## config.mk

```make
export PLATFORM = asap7
export DESIGN_NAME = sweep_counter_ctrl
export DESIGN_NICKNAME = d
export VERILOG_FILES = /design/src/rtl/sweep_ctrl_pkg.sv /design/src/rtl/updown_counter_core.sv /design/src/rtl/sweep_counter_ctrl.sv
export SDC_FILE = /design/constraint.sdc
export NUM_CORES = 1
export LEC_CHECK = 0
export BUFFER_PORTS_ARGS = -buffer_cell BUFx2_ASAP7_75t_R
export CAP_MARGIN = 5
export CELL_PAD_IN_SITES_DETAIL_PLACEMENT = 0
export CELL_PAD_IN_SITES_GLOBAL_PLACEMENT = 1
export CORE_MARGIN = 1
export CORE_UTILIZATION = 25
export CORNER = BC
export DETAILED_ROUTE_END_ITERATION = 10
export HOLD_SLACK_MARGIN = 10.0
export PLACE_DENSITY = 0.51
export SLEW_MARGIN = 20
export SYNTH_ARGS = -nofsm -noshare
export SYNTH_HDL_FRONTEND = slang
export SYNTH_HIERARCHICAL = 1
export SYNTH_MINIMUM_KEEP_SIZE = 0
export SYNTH_SLANG_ARGS = --single-unit
```

## constraint.sdc

```tcl
# times in ps, capacitances in fF
create_clock -name clk -period 410 [get_ports clk]
set_input_delay 82 -clock clk [delete_from_list [all_inputs] [get_ports clk]]
set_output_delay 82 -clock clk [all_outputs]
set_load 5 [all_outputs]
```

## src/rtl/sweep_ctrl_pkg.sv

```systemverilog
// Shared types for the sweep counter controller: FSM states and sweep mode encodings.
package sweep_ctrl_pkg;

    localparam int MODE_W = 2;

    typedef enum logic [1:0] {
        IDLE = 2'b00,
        UP   = 2'b01,
        DOWN = 2'b10
    } state_e;

    typedef enum logic [MODE_W-1:0] {
        MODE_UP   = 2'b00,
        MODE_DOWN = 2'b01,
        MODE_TRI  = 2'b10,
        MODE_RSVD = 2'b11
    } mode_e;

endpackage

```

## src/rtl/updown_counter_core.sv

```systemverilog
// Bare WIDTH-bit up/down counter datapath: load has priority over stepping.
module updown_counter_core #(
    parameter int WIDTH = 4
) (
    input  logic             clk,
    input  logic             reset,
    input  logic             load,
    input  logic [WIDTH-1:0] load_val,
    input  logic             en,
    input  logic             up,
    output logic [WIDTH-1:0] count
);

    always_ff @(posedge clk) begin
        if (reset)
            count <= '0;
        else if (load)
            count <= load_val;
        else if (en)
            count <= up ? count + WIDTH'(1) : count - WIDTH'(1);
    end

endmodule

```

## src/rtl/sweep_counter_ctrl.sv

```systemverilog
// Sweep sequencer over updown_counter_core: up ramp, down ramp or triangle between latched limits.
// Optional SWEEP_PAUSE_EN adds a pause input that freezes a running sweep.
module sweep_counter_ctrl
    import sweep_ctrl_pkg::*;
#(
    parameter int WIDTH   = 4,
    parameter int SWEEP_W = 8
) (
    input  logic               clk,
    input  logic               reset,
    input  logic               start,
    input  logic               stop,
    input  logic [1:0]         mode,
    input  logic [WIDTH-1:0]   lo_limit,
    input  logic [WIDTH-1:0]   hi_limit,
    input  logic [SWEEP_W-1:0] sweeps,
`ifdef SWEEP_PAUSE_EN
    input  logic               pause,
`endif
    output logic [WIDTH-1:0]   count,
    output logic               upcnt,
    output logic               busy,
    output logic               done,
    output logic               err
);

    state_e             state, state_n;
    logic [1:0]         mode_r;
    logic [WIDTH-1:0]   lo_r, hi_r;
    logic [SWEEP_W-1:0] sweeps_r, sweep_cnt, sweep_n, sweep_inc;
    logic               upcnt_n, busy_n, done_n, err_n, cfg_load;
    logic               ld, step, step_up, last_sweep, pause_act;
    logic [WIDTH-1:0]   ld_val;

`ifdef SWEEP_PAUSE_EN
    assign pause_act = pause;
`else
    assign pause_act = 1'b0;
`endif

    // sweeps_r == 0 means continuous: the sweep counter then wraps and never terminates the run
    assign sweep_inc  = sweep_cnt + SWEEP_W'(1);
    assign last_sweep = (sweeps_r != '0) && (sweep_inc == sweeps_r);

    updown_counter_core #(.WIDTH(WIDTH)) u_core (
        .clk      (clk),
        .reset    (reset),
        .load     (ld),
        .load_val (ld_val),
        .en       (step),
        .up       (step_up),
        .count    (count)
    );

    always_comb begin
        state_n  = state;
        upcnt_n  = upcnt;
        busy_n   = busy;
        done_n   = 1'b0;
        err_n    = 1'b0;
        sweep_n  = sweep_cnt;
        cfg_load = 1'b0;
        ld       = 1'b0;
        ld_val   = lo_r;
        step     = 1'b0;
        step_up  = 1'b1;
        case (state)
            IDLE: begin
                if (start && !stop) begin
                    if (mode == MODE_RSVD || lo_limit > hi_limit) begin
                        err_n = 1'b1;
                    end else begin
                        cfg_load = 1'b1;
                        sweep_n  = '0;
                        busy_n   = 1'b1;
                        ld       = 1'b1;
                        if (mode == MODE_DOWN) begin
                            state_n = DOWN;
                            ld_val  = hi_limit;
                            upcnt_n = 1'b0;
                        end else begin
                            state_n = UP;
                            ld_val  = lo_limit;
                            upcnt_n = 1'b1;
                        end
                    end
                end
            end
            UP: begin
                if (stop) begin
                    state_n = IDLE;
                    busy_n  = 1'b0;
                end else if (!pause_act) begin
                    if (count < hi_r) begin
                        step    = 1'b1;
                        step_up = 1'b1;
                    end else if (mode_r == MODE_TRI) begin
                        // turning point: a degenerate lo==hi range keeps the count at hi
                        state_n = DOWN;
                        upcnt_n = 1'b0;
                        ld      = 1'b1;
                        ld_val  = (lo_r == hi_r) ? hi_r : hi_r - WIDTH'(1);
                    end else begin
                        sweep_n = sweep_inc;
                        if (last_sweep) begin
                            state_n = IDLE;
                            busy_n  = 1'b0;
                            done_n  = 1'b1;
                        end else begin
                            ld     = 1'b1;
                            ld_val = lo_r;
                        end
                    end
                end
            end
            DOWN: begin
                if (stop) begin
                    state_n = IDLE;
                    busy_n  = 1'b0;
                end else if (!pause_act) begin
                    if (count > lo_r) begin
                        step    = 1'b1;
                        step_up = 1'b0;
                    end else begin
                        sweep_n = sweep_inc;
                        if (last_sweep) begin
                            state_n = IDLE;
                            busy_n  = 1'b0;
                            done_n  = 1'b1;
                        end else if (mode_r == MODE_TRI) begin
                            state_n = UP;
                            upcnt_n = 1'b1;
                            ld      = 1'b1;
                            ld_val  = (lo_r == hi_r) ? lo_r : lo_r + WIDTH'(1);
                        end else begin
                            ld     = 1'b1;
                            ld_val = hi_r;
                        end
                    end
                end
            end
            default: begin
                state_n = IDLE;
                busy_n  = 1'b0;
            end
        endcase
    end

    always_ff @(posedge clk) begin
        if (reset) begin
            state     <= IDLE;
            upcnt     <= 1'b1;
            busy      <= 1'b0;
            done      <= 1'b0;
            err       <= 1'b0;
            sweep_cnt <= '0;
            mode_r    <= MODE_UP;
            lo_r      <= '0;
            hi_r      <= '0;
            sweeps_r  <= '0;
        end else begin
            state     <= state_n;
            upcnt     <= upcnt_n;
            busy      <= busy_n;
            done      <= done_n;
            err       <= err_n;
            sweep_cnt <= sweep_n;
            if (cfg_load) begin
                mode_r   <= mode;
                lo_r     <= lo_limit;
                hi_r     <= hi_limit;
                sweeps_r <= sweeps;
            end
        end
    end

endmodule
```

=== Yosys cells after proc, flatten, opt, wreduce, memory -nomap -nowiden ===
Cells that the tools add are included.

* Register bits after elaboration: 36
* Input port bits: 22
* Output and inout bits: 8
* Word-level logic and storage cells: 138

* Add/sub/neg operators: 5
* Magnitude comparators: 3
* Equal/unequal tests: 22
* Muxes and demuxes: 82
* Bitwise logic cells: 2
* Reductions and logical operators: 13

{| class="wikitable"
|+ Operators by type and width
! operator !! count
|-
| 2-to-1 mux 4 bit || 15
|-
| 2-to-1 mux 8 bit || 7
|-
| 2-to-1 mux 1 bit || 41
|-
| one-hot mux 8 bit (3 select lines) || 1
|-
| 2-to-1 mux 2 bit || 11
|-
| != test 2 bit (second input constant) || 10
|-
| one-hot mux 4 bit (3 select lines) || 1
|-
| AND reduction 10 bit || 1
|-
| != test 3 bit (second input constant) || 3
|-
| one-hot mux 1 bit (3 select lines) || 3
|-
| adder 4 x 1 -> 4 bit (second input constant) || 2
|-
| adder 8 x 1 -> 8 bit (second input constant) || 1
|-
| equality test 8 bit || 1
|-
| > comparator 4 bit || 2
|-
| != test 4 bit (second input constant) || 2
|-
| AND reduction 8 bit || 1
|-
| nonzero test 8 bit || 1
|-
| subtractor 4 x 1 -> 4 bit (second input constant) || 2
|-
| equality test 2 bit (second input constant) || 3
|-
| one-hot mux 2 bit (3 select lines) || 1
|-
| AND reduction 6 bit || 1
|-
| AND reduction 5 bit || 1
|-
| equality test 2 x 1 -> 1 bit (second input constant) || 2
|-
| equality test 4 bit || 1
|-
| other kinds (10) || 13
|}

=== Longest topological paths before layout ===
Gate-level depths: netlist of run 1.

* Depth in word-level cells: 9
* Mapped depth: 13
* Depth with buffers taken out: 12

=== Modules after synthesis ===
Netlist of run 1, hierarchy kept.

{| class="wikitable"
|+ By module, submodules not included
! module !! times used !! cells each !! area an instance (um^2) !! seq. area each (um^2)
|-
| sweep_counter_ctrl || 1 || 317 || 37.558 || 9.331
|-
| updown_counter_core || 1 || 34 || 4.243 || 1.166
|}

=== Worst setup path after synthesis of run 1 ===
OpenSTA, ideal clock, no wires.

* Path type: register to register
* Start: reg sweep_cnt[2]
* End: reg u_core.count[1]
* Setup time: 6.3 ps
* Arrival: 303.1 ps
* Required time: 403.7 ps
* Setup slack: 100.6 ps
* Cell stages (with the launch flop): 14
* Buffers on the path: 2
* Clock period less this slack: 309.4 ps
* Cells stage by stage: DFFHQNx1 -> BUFx4f -> OR5x1 -> BUFx3 -> OR3x2 -> XNOR2x1 -> AND3x1 -> NAND2x2 -> AND3x1 -> OR3x1 -> INVx1 -> OA211x2 -> AO21x1 -> AND2x2

* Longest elaborated chain between the ends: 9
* Elaborated cells between the ends (all ways): 16
* Those cells by class: add/sub: 1; eq/ne: 1; mux: 12; reduce/logical: 2

{| class="wikitable"
|+ Ends and longest elaborated chain
! element !! line !! RTL
|-
| start, declared || sweep_counter_ctrl.sv:30 || <nowiki>logic [SWEEP_W-1:0] sweeps_r, sweep_cnt, sweep_n, sweep_inc;</nowiki>
|-
| start signal, assigned || sweep_counter_ctrl.sv:167 || <nowiki>sweep_cnt <= sweep_n;</nowiki>
|-
| adder 8 x 1 -> 8 bit * || sweep_counter_ctrl.sv:42 || <nowiki>assign sweep_inc = sweep_cnt + SWEEP_W'(1);</nowiki>
|-
| equality test 8 bit * || sweep_counter_ctrl.sv:43 || <nowiki>assign last_sweep = (sweeps_r != '0) && (sweep_inc == sweeps_r);</nowiki>
|-
| logical AND 1 bit * || sweep_counter_ctrl.sv:43 ||
|-
| 2-to-1 mux 1 bit * || sweep_counter_ctrl.sv:105 || <nowiki>if (last_sweep) begin</nowiki>
|-
| 2-to-1 mux 1 bit || sweep_counter_ctrl.sv:97 || <nowiki>end else if (mode_r == MODE_TRI) begin</nowiki>
|-
| 2-to-1 mux 1 bit || sweep_counter_ctrl.sv:94 || <nowiki>if (count < hi_r) begin</nowiki>
|-
| 2-to-1 mux 1 bit || sweep_counter_ctrl.sv:90 || <nowiki>if (stop) begin</nowiki>
|-
| one-hot mux 1 bit (3 select lines) * || sweep_counter_ctrl.sv:67 || <nowiki>case (state)</nowiki>
|-
| net ld || sweep_counter_ctrl.sv:32 || <nowiki>logic ld, step, step_up, last_sweep, pause_act;</nowiki>
|-
| 2-to-1 mux 4 bit / nonzero test 2 bit (equally long branches) || -- ||
|-
| end signal, assigned || updown_counter_core.sv:18 || <nowiki>count <= load_val;</nowiki>
|-
| end signal, assigned || updown_counter_core.sv:20 || <nowiki>count <= up ? count + WIDTH'(1) : count - WIDTH'(1);</nowiki>
|-
| end, declared || updown_counter_core.sv:11 || <nowiki>output logic [WIDTH-1:0] count</nowiki>
|}

The timed path passes the listed nets; every way through them passes the cells marked *.
A chain may end at the register's enable or synchronous reset.

=== Worst setup path after layout of run 1 ===
Same ends and word-level chain as after synthesis.

==> results by group, run 1 <==
Clock tree
  – Clock Pin Slew Worst Setup and Hold Paths: 20 ps
  – Maximum root-to-sink buffer count: 2
  – Worst-Skew Late Latency: 45 ps
  – H-tree Lvls: 2
  – Postcts setup bufs: 0
  – # hold bufs at CTS: 0
  – Cts bufs inserted: 5
  – CTS resizes: 0
  – Clock Tree Root: BUFx4
  – TritonCTS clock tree: built
  – CTS Sinks: 36

Place
  – # placed instances: 451
  – Detail Placement HPWL: 743 um
  – Area after DPL: 44.7 um2
  – Number of I/O port buffers: 29
  – Routability cong.: 0.527

Setup path
  – Critical Path Source Type: register
  – R2R setup slack: 72 ps
  – CP Max Fanout: 8
  – Crit path kind: reg2reg
  – Depth of the most critical reg-to-reg path: 11
  – Crit path arrival time: 381 ps
  – Kind of end point of the critical path: register
  – CP required: 453 ps

Timing
  – Fin Setup TNS: 0 ps
  – Fin. max-slew vios: 0
  – Hold_ws: 48.2 ps
  – Final min period: 338 ps
  – Worst-Margin Slew: 139 ps
  – Clock skew: 3.38 ps
  – Achievable Freq: 2960 MHz
  – Slew margin rel.: 56.7%
  – Final period utilization: 82.5%
  – Count of final setup violators: 0
  – RSZ-0062 raised after global routing: false
  – Final hold vios: 0

Yosys
  – Net Count, Synth: 374
  – Yosys warns: 33
  – Yosys cell types: 50
  – Post-synthesis sequential area ratio: 25.1%
  – Top FF cell, synth: DFFHQNx1
  – Post-Synthesis Cells: 351
  – Ys async rst share: 0%
  – Syn_area_per_cell: 0.119 um2
  – Cell area after synthesis: 41.8 um2
  – Flops & latches, synth: 36

Layout
  – Most frequent cells in the layout: INVx1 (38), DFFHQNx1 (36), NAND2x1 (30)
  – P&R area growth vs syn: 9.56%
  – Number of fill cells: 792
  – Antenna cells: 0
  – Share of post-route cells with drive strength above 1: 38.9%
  – Fin cells: 459
  – Most common cell after layout, fill and taps aside: INVx1
  – Final nets: 387
  – Final instance area: 45.8 um2

Route
  – Total wire length: 960 um
  – DRC viols: 0
  – DR WL M4: 51 um
  – Wirelength per Cell: 2.09 um
  – Post-route M2 wirelength: 453 um
  – Wire length on M3: 437 um
  – Starting DRC count in detailed routing: 64
  – Antenna Nets Post-Route: 0
  – Vias/cell: 6.62
  – Pre-Repair DR Iteration Count: 2
  – Vias: 3040
  – Max Used Layer: M5

Global route
  – GRT Residual Overflow: 0
  – Global-route wire length before repair: 1510 um
  – Vias in the first global route: 2870
  – Tot GR Track Use: 5.37%
  – Largest net degree at the start of global routing: 30

Hold path
  – Hold Crit Class: reg2reg
  – Hold path depth: 2

Die
  – Initial Utilization: 25.6%
  – Full die area: 223 um2
  – Core Box Area: 163 um2
  – DIE WIDTH: 14.9 um
  – IO Pins: 30
  – Die Y: 14.9 um
  – FP Rows: 47

Flow run
  – Max cap viols: 0

Pwr
  – PwrDens: 15100 mW/mm2
  – Worst vdd ir: 2.13 mV
  – LEAKAGE: 29.7 nW

Run status
  – Status: finished clean
==> registers in the layout, indices dropped and copies added (netlist names) <==
register	cells
busy	1
done	1
err	1
hi_r	4
lo_r	4
mode_r	2
state	2
sweep_cnt	8
sweeps_r	8
u_core/count	4
upcnt	1
==> synth_stat cells (9+ instances only) <==
cell type / instances / area share (%)
NAND2x1: 30 / 6.3
AND2x2: 18 / 3.8
OR3x1: 9 / 1.9
AO21x1: 21 / 4.4
OA211x2: 28 / 7.8
DFFHQNx1: 36 / 25
XNOR2x2: 13 / 5.0
OR2x2: 16 / 3.3
INVx1: 38 / 4.0
NOR2x1: 11 / 2.3
BUFx2: 16 / 2.8
AOI21x1: 13 / 3.6
AND3x1: 18 / 3.8
==> area by class of cell <==
| class | count | area (um2) | share of cell area (%) |
|---|---|---|---|
| multi-input cells | 250 | 27.4 | 59.8 |
| clock inverters | 2 | 0.190 | 0.414 |
| repair buffers | 29 | 2.11 | 4.62 |
| well taps | 94 | 2.74 | 5.99 |
| clock buffers | 6 | 0.948 | 2.07 |
| inverters | 42 | 1.92 | 4.20 |
| flip-flops and latches | 36 | 10.5 | 22.9 |
==> per-layer routing <==
layer | vias to the layer above | global-route usage (%)
M3 | 112 | 9.73
M1 | 1246 | -
M6 | 0 | 0
M4 | 13 | 1.68
M2 | 1669 | 13.4
M7 | - | 0
M5 | 0 | 1.41
==> stage by stage <==
stage	power (mW)	setup slack [ps]	util, %
after floorplan	0.543	101	-
after global routing	0.721	62.9	28.1
after global placement	0.576	78.6	27.4
after CTS	0.697	71.7	28.1
final	0.692	71.9	28.1
after detailed placement	0.577	72.2	27.4
==> final timing paths <==
kind                      from              end
hold / removal            busy             busy
setup reg to reg  sweep_cnt[2]  u_core/count[1]
setup / recovery  sweep_cnt[2]  u_core/count[1]
hold reg to reg           busy             busy
==> worst max-delay path: stages, from the launching register on <==
cell and delay, ps:
DFFHQNx1 58, OR5x1 55, OR3x2 36, XNOR2x1 18
AND3x1 20, NAND2x2 19, AND3x1 26, OR3x1 25
INVx1 16, OA211x2 31, AO21x1 16, AND2x2 14
==> cell families after synthesis <==
| group | synth area share, % |
|---|---|
| simple gates | 27.7 |
| flops | 25.1 |
| buf+inv | 9.38 |
| compound gates | 29.2 |
| xor+xnor | 7.78 |
| fa+ha+maj | 0.802 |
==> where the power goes <==
group	switching (mW)	internal, mW
Clock	0.0553	0.0652
Combinational	0.205	0.170
Sequential	0.0318	0.166
Power figures use the tool's default switching activity.
==> inputs of run 2 (changes only) <==
--- a/config.mk
+++ b/config.mk
@@ -5,6 +5,7 @@
 export SDC_FILE = /design/constraint.sdc
 export NUM_CORES = 1
 export LEC_CHECK = 0
+export ABC_AREA = 1
 export BUFFER_PORTS_ARGS = -buffer_cell BUFx2_ASAP7_75t_R
 export CAP_MARGIN = 5
 export CELL_PAD_IN_SITES_DETAIL_PLACEMENT = 0
==> constraint.sdc (replaced) <==
# times in ps, capacitances in fF
create_clock -name clk -period 340 [get_ports clk]
set_input_delay 68 -clock clk [delete_from_list [all_inputs] [get_ports clk]]
set_output_delay 68 -clock clk [all_outputs]
set_load 5 [all_outputs]
==> run 2 against run 1 <==
Critical path depth grew 2; clock skew shrank 0.49 ps; synthesized area grew 17%; worst setup slack lost 41 ps; via count grew 14%; global-route usage is essentially flat; utilization shrank 0.051 points; total power grew 13%.
==> results by group, run 2 <==
Clock tree
  – Worst-Skew Late Latency: 44 ps
  – Clock Pin Slew Worst Setup and Hold Paths: 19 ps
  – CTS resizes: 0
  – Postcts setup bufs: 0
  – # hold bufs at CTS: 0
  – H-tree Lvls: 2
  – TritonCTS clock tree: built
  – Cts bufs inserted: 5
  – Clock Tree Root: BUFx4
  – CTS Sinks: 36
  – Maximum root-to-sink buffer count: 2

Yosys
  – Area leader, netlist: DFFHQNx1
  – Ys async rst share: 0%
  – Synth top area share: 21.5%
  – Top FF cell, synth: DFFHQNx1
  – Yosys warns: 33
  – Net Count, Synth: 446
  – Largest cells by area after synthesis: DFFHQNx1 (22%), NAND2x1 (9.7%), AOI21x1 (8.6%)
  – Most common cell in the synthesized netlist: INVx1
  – Post-Synthesis Cells: 423
  – Syn_area_per_cell: 0.115 um2
  – Post-synthesis sequential area ratio: 21.5%
  – Cell area after synthesis: 48.8 um2
  – Flops & latches, synth: 36
  – Yosys cell types: 39
  – Post-synth top cells: INVx1 (55), NAND2x1 (54), NOR2x1 (43)

Layout
  – Biggest regs: sweep_cnt (8), sweeps_r (8)
  – Final nets: 469
  – P&R area growth vs syn: 10.2%
  – Antenna cells: 0
  – Most frequent cells in the layout: INVx1 (55), NAND2x1 (54), NOR2x1 (43)
  – Most common cell after layout, fill and taps aside: INVx1
  – Share of post-route cells with drive strength above 1: 25.7%
  – Number of fill cells: 922

Route
  – Vias: 3470
  – Wirelength per Cell: 2.00 um
  – Total wire length: 1100 um
  – Vias/cell: 6.32
  – Pre-Repair DR Iteration Count: 3
  – Antenna Nets Post-Route: 0
  – Starting DRC count in detailed routing: 93
  – DRC viols: 0

Setup path
  – CP bufs+invs: 1
  – Critical path depth: 13
  – Crit path arrival time: 340 ps
  – Critical Path Slowest Stage Cell: DFFHQNx1
  – Crit path kind: reg2reg
  – Crit-path leading delay family: simple AND/OR/NAND/NOR gates
  – RR Endpoint: u_core/count[3]
  – CP required: 371 ps
  – R2r startpoint: sweep_cnt[0]
  – Kind of end point of the critical path: register
  – R2R setup slack: 31 ps
  – Critical Path Source Type: register
  – Max incr delay on CP: 56 ps
  – Depth of the most critical reg-to-reg path: 13
  – CP Max Fanout: 6
  – Worst-path cell chain: NOR2x2 -> NAND2x2 -> XOR2x1 -> XOR2x1 -> NAND2x1 -> INVx2 -> NAND2x2 -> OAI21x1 -> NOR2x1 -> AO211x2 -> NOR2x1 -> OAI21x1 -> AOI21x1

Die
  – IO Pins: 30
  – Die Y: 16.0 um
  – Core Box Area: 192 um2
  – FP Rows: 51
  – Initial Utilization: 25.4%
  – DIE WIDTH: 16.0 um
  – Full die area: 255 um2

Timing
  – RSZ-0062 raised after global routing: false
  – Fin. max-slew vios: 0
  – Slew margin rel.: 63.9%
  – Fin Setup TNS: 0 ps
  – Fin worst setup slack: 30.5 ps
  – Final min period: 309 ps
  – Worst-Margin Slew: 116 ps
  – Final hold vios: 0
  – Final period utilization: 91.0%
  – Achievable Freq: 3230 MHz
  – Clock skew: 2.89 ps
  – Count of final setup violators: 0

Place
  – Number of I/O port buffers: 29
  – Routability cong.: 0.525
  – Detail Placement HPWL: 893 um
  – Pre-CTS setup slack: 29.8 ps

Hold path
  – WHS Endpoint: upcnt
  – Hold path depth: 3
  – Hold Crit Class: reg2reg
  – Hold Crit Start: upcnt

Pwr
  – PwrDens: 14500 mW/mm2
  – Sequential share of power: 27.7%
  – LEAKAGE: 34.5 nW
  – Worst vdd ir: 3.14 mV
  – Clock share of power: 18.0%
  – Switching Power: 0.363 mW
  – Switching share of power: 46.5%
  – Cell Int Power: 0.418 mW
  – Combinational Power Share: 54.3%

Global route
  – Global-route wire length before repair: 1770 um
  – Tot GR Track Use: 5.39%
  – Vias in the first global route: 3313
  – GRT Residual Overflow: 0
  – Largest net degree at the start of global routing: 22

Flow run
  – Max cap viols: 0

Run status
  – Status: finished clean
==> run 2: logic make-up after synthesis <==
group	Yosys count	share of synthesized area [%]
compound gates	122	28.4
xor+xnor	23	7.77
fa+ha+maj	3	0.956
buf+inv	79	8.96
flops	36	21.5
simple gates	160	32.4
==> run 2: worst reg2reg max path: cells and delay by family, from the launching register on <==
family	cells	stage delay, ps
xor gates and xnor gates	2	44
and+or+nand+nor	6	114
AOI/OAI and AO/OA	4	74
buffers and inverters	1	9
DFF	1	56
==> run 2: worst max path at each step <==
stage            startpoint         endpoint
6_report       sweep_cnt[0]  u_core/count[3]
3_3_place_gp   sweep_cnt[0]  u_core/count[2]
5_1_grt        sweep_cnt[0]  u_core/count[3]
3_5_place_dp   sweep_cnt[0]  u_core/count[3]
4_1_cts        sweep_cnt[0]  u_core/count[3]
2_1_floorplan  sweep_cnt[0]  u_core/count[3]
==> run 2: metrics by stage <==
step / total power, mW / std cells / hold slack, ps / util (%) / cell area [um2]
2_1_floorplan: 0.597 / 423 / 48.5 / - / 48.8
3_3_place_gp: 0.651 / 541 / 47.4 / 27.5 / 52.7
3_5_place_dp: 0.649 / 541 / 47.7 / 27.5 / 52.7
4_1_cts: 0.787 / 549 / 46.4 / 28.0 / 53.8
5_1_grt: 0.812 / 549 / 46.4 / 28.0 / 53.8
6_report: 0.781 / 549 / 46.8 / 28.0 / 53.8
==> run 2: power groups by stage <==
stage,clock network (mW),registers [mW],logic (mW)
after floorplan,0,0.216,0.382
after global placement,0,0.223,0.428
after detailed placement,0,0.223,0.426
after CTS,0.143,0.217,0.427
after global routing,0.148,0.218,0.446
final,0.141,0.217,0.424
==> run 2: cell type report <==
class,instances,area (um2),area share (%)
clock buffer,7,0.977,1.82
clock inverter,1,0.102,0.190
inverter,64,3.00,5.59
multi-input combinational,308,33.9,63.1
sequential,36,10.5,19.5
tap,102,2.97,5.53
timing repair buffer,31,2.29,4.26
==> run 2: per-layer routing <==
metal  GRT usage [%]  vias to the layer above  wire (um)
M7                 0                        -          0
M6                 0                        0          0
M5              1.26                        0         18
M4              1.56                       17         53
M3              10.1                       92        499
M2              13.3                     1929        525
M1                 -                     1432          -
==> inputs of run 3 (changes only) <==
--- a/config.mk
+++ b/config.mk
@@ -15,7 +15,7 @@
 export CORNER = BC
 export DETAILED_ROUTE_END_ITERATION = 10
 export HOLD_SLACK_MARGIN = 10.0
-export PLACE_DENSITY = 0.51
+export PLACE_DENSITY = 0.53
 export SLEW_MARGIN = 20
 export SYNTH_ARGS = -nofsm -noshare
 export SYNTH_HDL_FRONTEND = slang
==> constraint.sdc (replaced) <==
# times in ps, capacitances in fF
create_clock -name clk -period 280 [get_ports clk]
set_input_delay 56 -clock clk [delete_from_list [all_inputs] [get_ports clk]]
set_output_delay 56 -clock clk [all_outputs]
set_load 5 [all_outputs]
==> run 3 against run 2 <==
Fmax rose by 15%; wire length rose by 1.6%; clock power rose by 36%; first-iteration DRC count fell by 42%; clock-buffer cell count did not move; flip-flop and latch count did not move; cell area rose by 5.3%; non-clock buffer count rose by 29; critical path depth did not move; largest power group unchanged.
==> results by group, run 3 (synthesized netlist as in run 2, its figures left out) <==
Layout
  – Most frequent cells in the layout: INVx1 (55), NAND2x1 (54), NOR2x1 (41)
  – Final nets: 498
  – Multi-input combinational cell area: 34.0 um2
  – Most common cell after layout, fill and taps aside: INVx1
  – Share of post-route cells with drive strength above 1: 30.9%
  – Register area: 10.5 um2
  – Core Util, Final: 29.5%
  – Biggest regs: sweep_cnt (8), sweeps_r (8)
  – P&R area growth vs syn: 16.1%
  – Number of fill cells: 914
  – Antenna cells: 0
  – Final instance area: 56.6 um2

Setup path
  – Depth of the most critical reg-to-reg path: 13
  – CP required: 312 ps
  – R2r startpoint: sweep_cnt[0]
  – Critical Path Source Type: register
  – Crit path from: sweep_cnt[0]
  – RR Endpoint: u_core/count[2]
  – Worst-path cell chain: NOR2x2 -> NAND2x2 -> XOR2x1 -> XOR2x1 -> NAND2x1 -> INVx2 -> NAND2x2 -> NOR2x2 -> NAND2x1 -> AO211x2 -> BUFx4f -> AOI22x1 -> AOI21x1
  – Crit path kind: reg2reg
  – R2R setup slack: 11 ps
  – CP bufs+invs: 2
  – Crit path arrival time: 301 ps
  – Max incr delay on CP: 52 ps
  – CP Max Fanout: 5
  – Kind of end point of the critical path: register
  – Critical Path Slowest Stage Cell: DFFHQNx2
  – Crit-path leading delay family: simple AND/OR/NAND/NOR gates

Place
  – Routability cong.: 0.548
  – Detail Placement HPWL: 919 um
  – Number of I/O port buffers: 29
  – Area after DPL: 54.8 um2

Timing
  – Slew margin rel.: 65.1%
  – Count of final setup violators: 0
  – Clock skew: 2.54 ps
  – Worst-Margin Slew: 112 ps
  – Fin. max-slew vios: 0
  – Achievable Freq: 3710 MHz
  – RSZ-0062 raised after global routing: false
  – Final min period: 269 ps
  – Final hold vios: 0
  – Final period utilization: 96.2%

Route
  – Vias/cell: 6.20
  – DRC viols: 0
  – Antenna Nets Post-Route: 0
  – Wirelength per Cell: 1.93 um
  – Total wire length: 1120 um
  – Pre-Repair DR Iteration Count: 3
  – Vias: 3582
  – Starting DRC count in detailed routing: 54

Die
  – Initial Utilization: 25.4%
  – DIE WIDTH: 16.0 um
  – Die Y: 16.0 um
  – Full die area: 255 um2
  – FP Rows: 51
  – IO Pins: 30
  – Core Box Area: 192 um2

Global route
  – Global-route wire length before repair: 1780 um
  – Largest net degree at the start of global routing: 24
  – GRT Residual Overflow: 0
  – Tot GR Track Use: 5.47%
  – Vias in the first global route: 3409

Flow run
  – Max cap viols: 0

Clock tree
  – Clock Pin Slew Worst Setup and Hold Paths: 19 ps
  – TritonCTS clock tree: built
  – H-tree Lvls: 2
  – CTS Sinks: 36
  – Clock Tree Root: BUFx4
  – Worst-Skew Late Latency: 44 ps
  – Cts bufs inserted: 5
  – # hold bufs at CTS: 0
  – Maximum root-to-sink buffer count: 2

Hold path
  – Hold path depth: 3
  – WHS Endpoint: sweeps_r[3]
  – Hold Crit Class: in2reg
  – Hold Crit Start: sweeps[3]

Pwr
  – PwrDens: 17600 mW/mm2
  – LEAKAGE: 38.4 nW
  – Worst vdd ir: 3.80 mV
  – Power Total: 0.998 mW

Run status
  – Status: finished clean
run 3: repair_timing:
item | 4_1_cts | 5_1_grt
gates resized for setup | 0 | 1
endpoints found under the setup margin | 0 | 4
setup buffers | 0 | 6
run 3: final cells by class:
class | count | share of cell area (%)
multi-input cells | 308 | 60.1
flip-flops and latches | 36 | 18.6
repair buffers | 60 | 8.57
inverters | 64 | 5.30
well taps | 102 | 5.25
clock buffers | 7 | 2.08
clock inverters | 1 | 0.129
run 3: worst max path at each step:
stage	to	depth (start not counted)
after floorplan	u_core/count[3]	14
after global placement	u_core/count[2]	13
after detailed placement	u_core/count[2]	13
after CTS	u_core/count[2]	13
after global routing	u_core/count[3]	13
final	u_core/count[2]	13
run 3: worst reg2reg max path: stages (launching register included):
cell and delay (ps):
DFFHQNx2 52, NOR2x2 22, NAND2x2 17, XOR2x1 24, XOR2x1 20, NAND2x1 14
INVx2 9, NAND2x2 12, NOR2x2 11, NAND2x1 9, AO211x2 29, BUFx4f 19
AOI22x1 11, AOI21x1 9
run 3: through the flow:
stage               TNS, ps  hold slack [ps]  setup WS, ps  cells
global placement          0             45.1          8.25    564
global route              0             33.7         0.732    578
CTS                       0             34.8         0.644    572
detailed placement        0             45.3          3.96    564
finish                    0             36.7          10.6    578
floorplan            -0.112             48.5        -0.112    423
run 3: routing by layer:
| metal | GRT usage [%] | wire length, um | up-vias |
|---|---|---|---|
| M7 | 0 | 0 | - |
| M6 | 0 | 0 | 0 |
| M5 | 1.37 | 22 | 0 |
| M4 | 1.44 | 47 | 16 |
| M3 | 10.3 | 518 | 96 |
| M2 | 13.5 | 527 | 1979 |
| M1 | - | - | 1491 |
run 3: where the power goes:
| part | leakage (nW) | internal (mW) | switching [mW] | total, mW |
|---|---|---|---|---|
| sequential | 5.92 | 0.234 | 0.0231 | 0.257 |
| combinational | 31.4 | 0.201 | 0.348 | 0.549 |
| clock | 1.11 | 0.116 | 0.0758 | 0.192 |
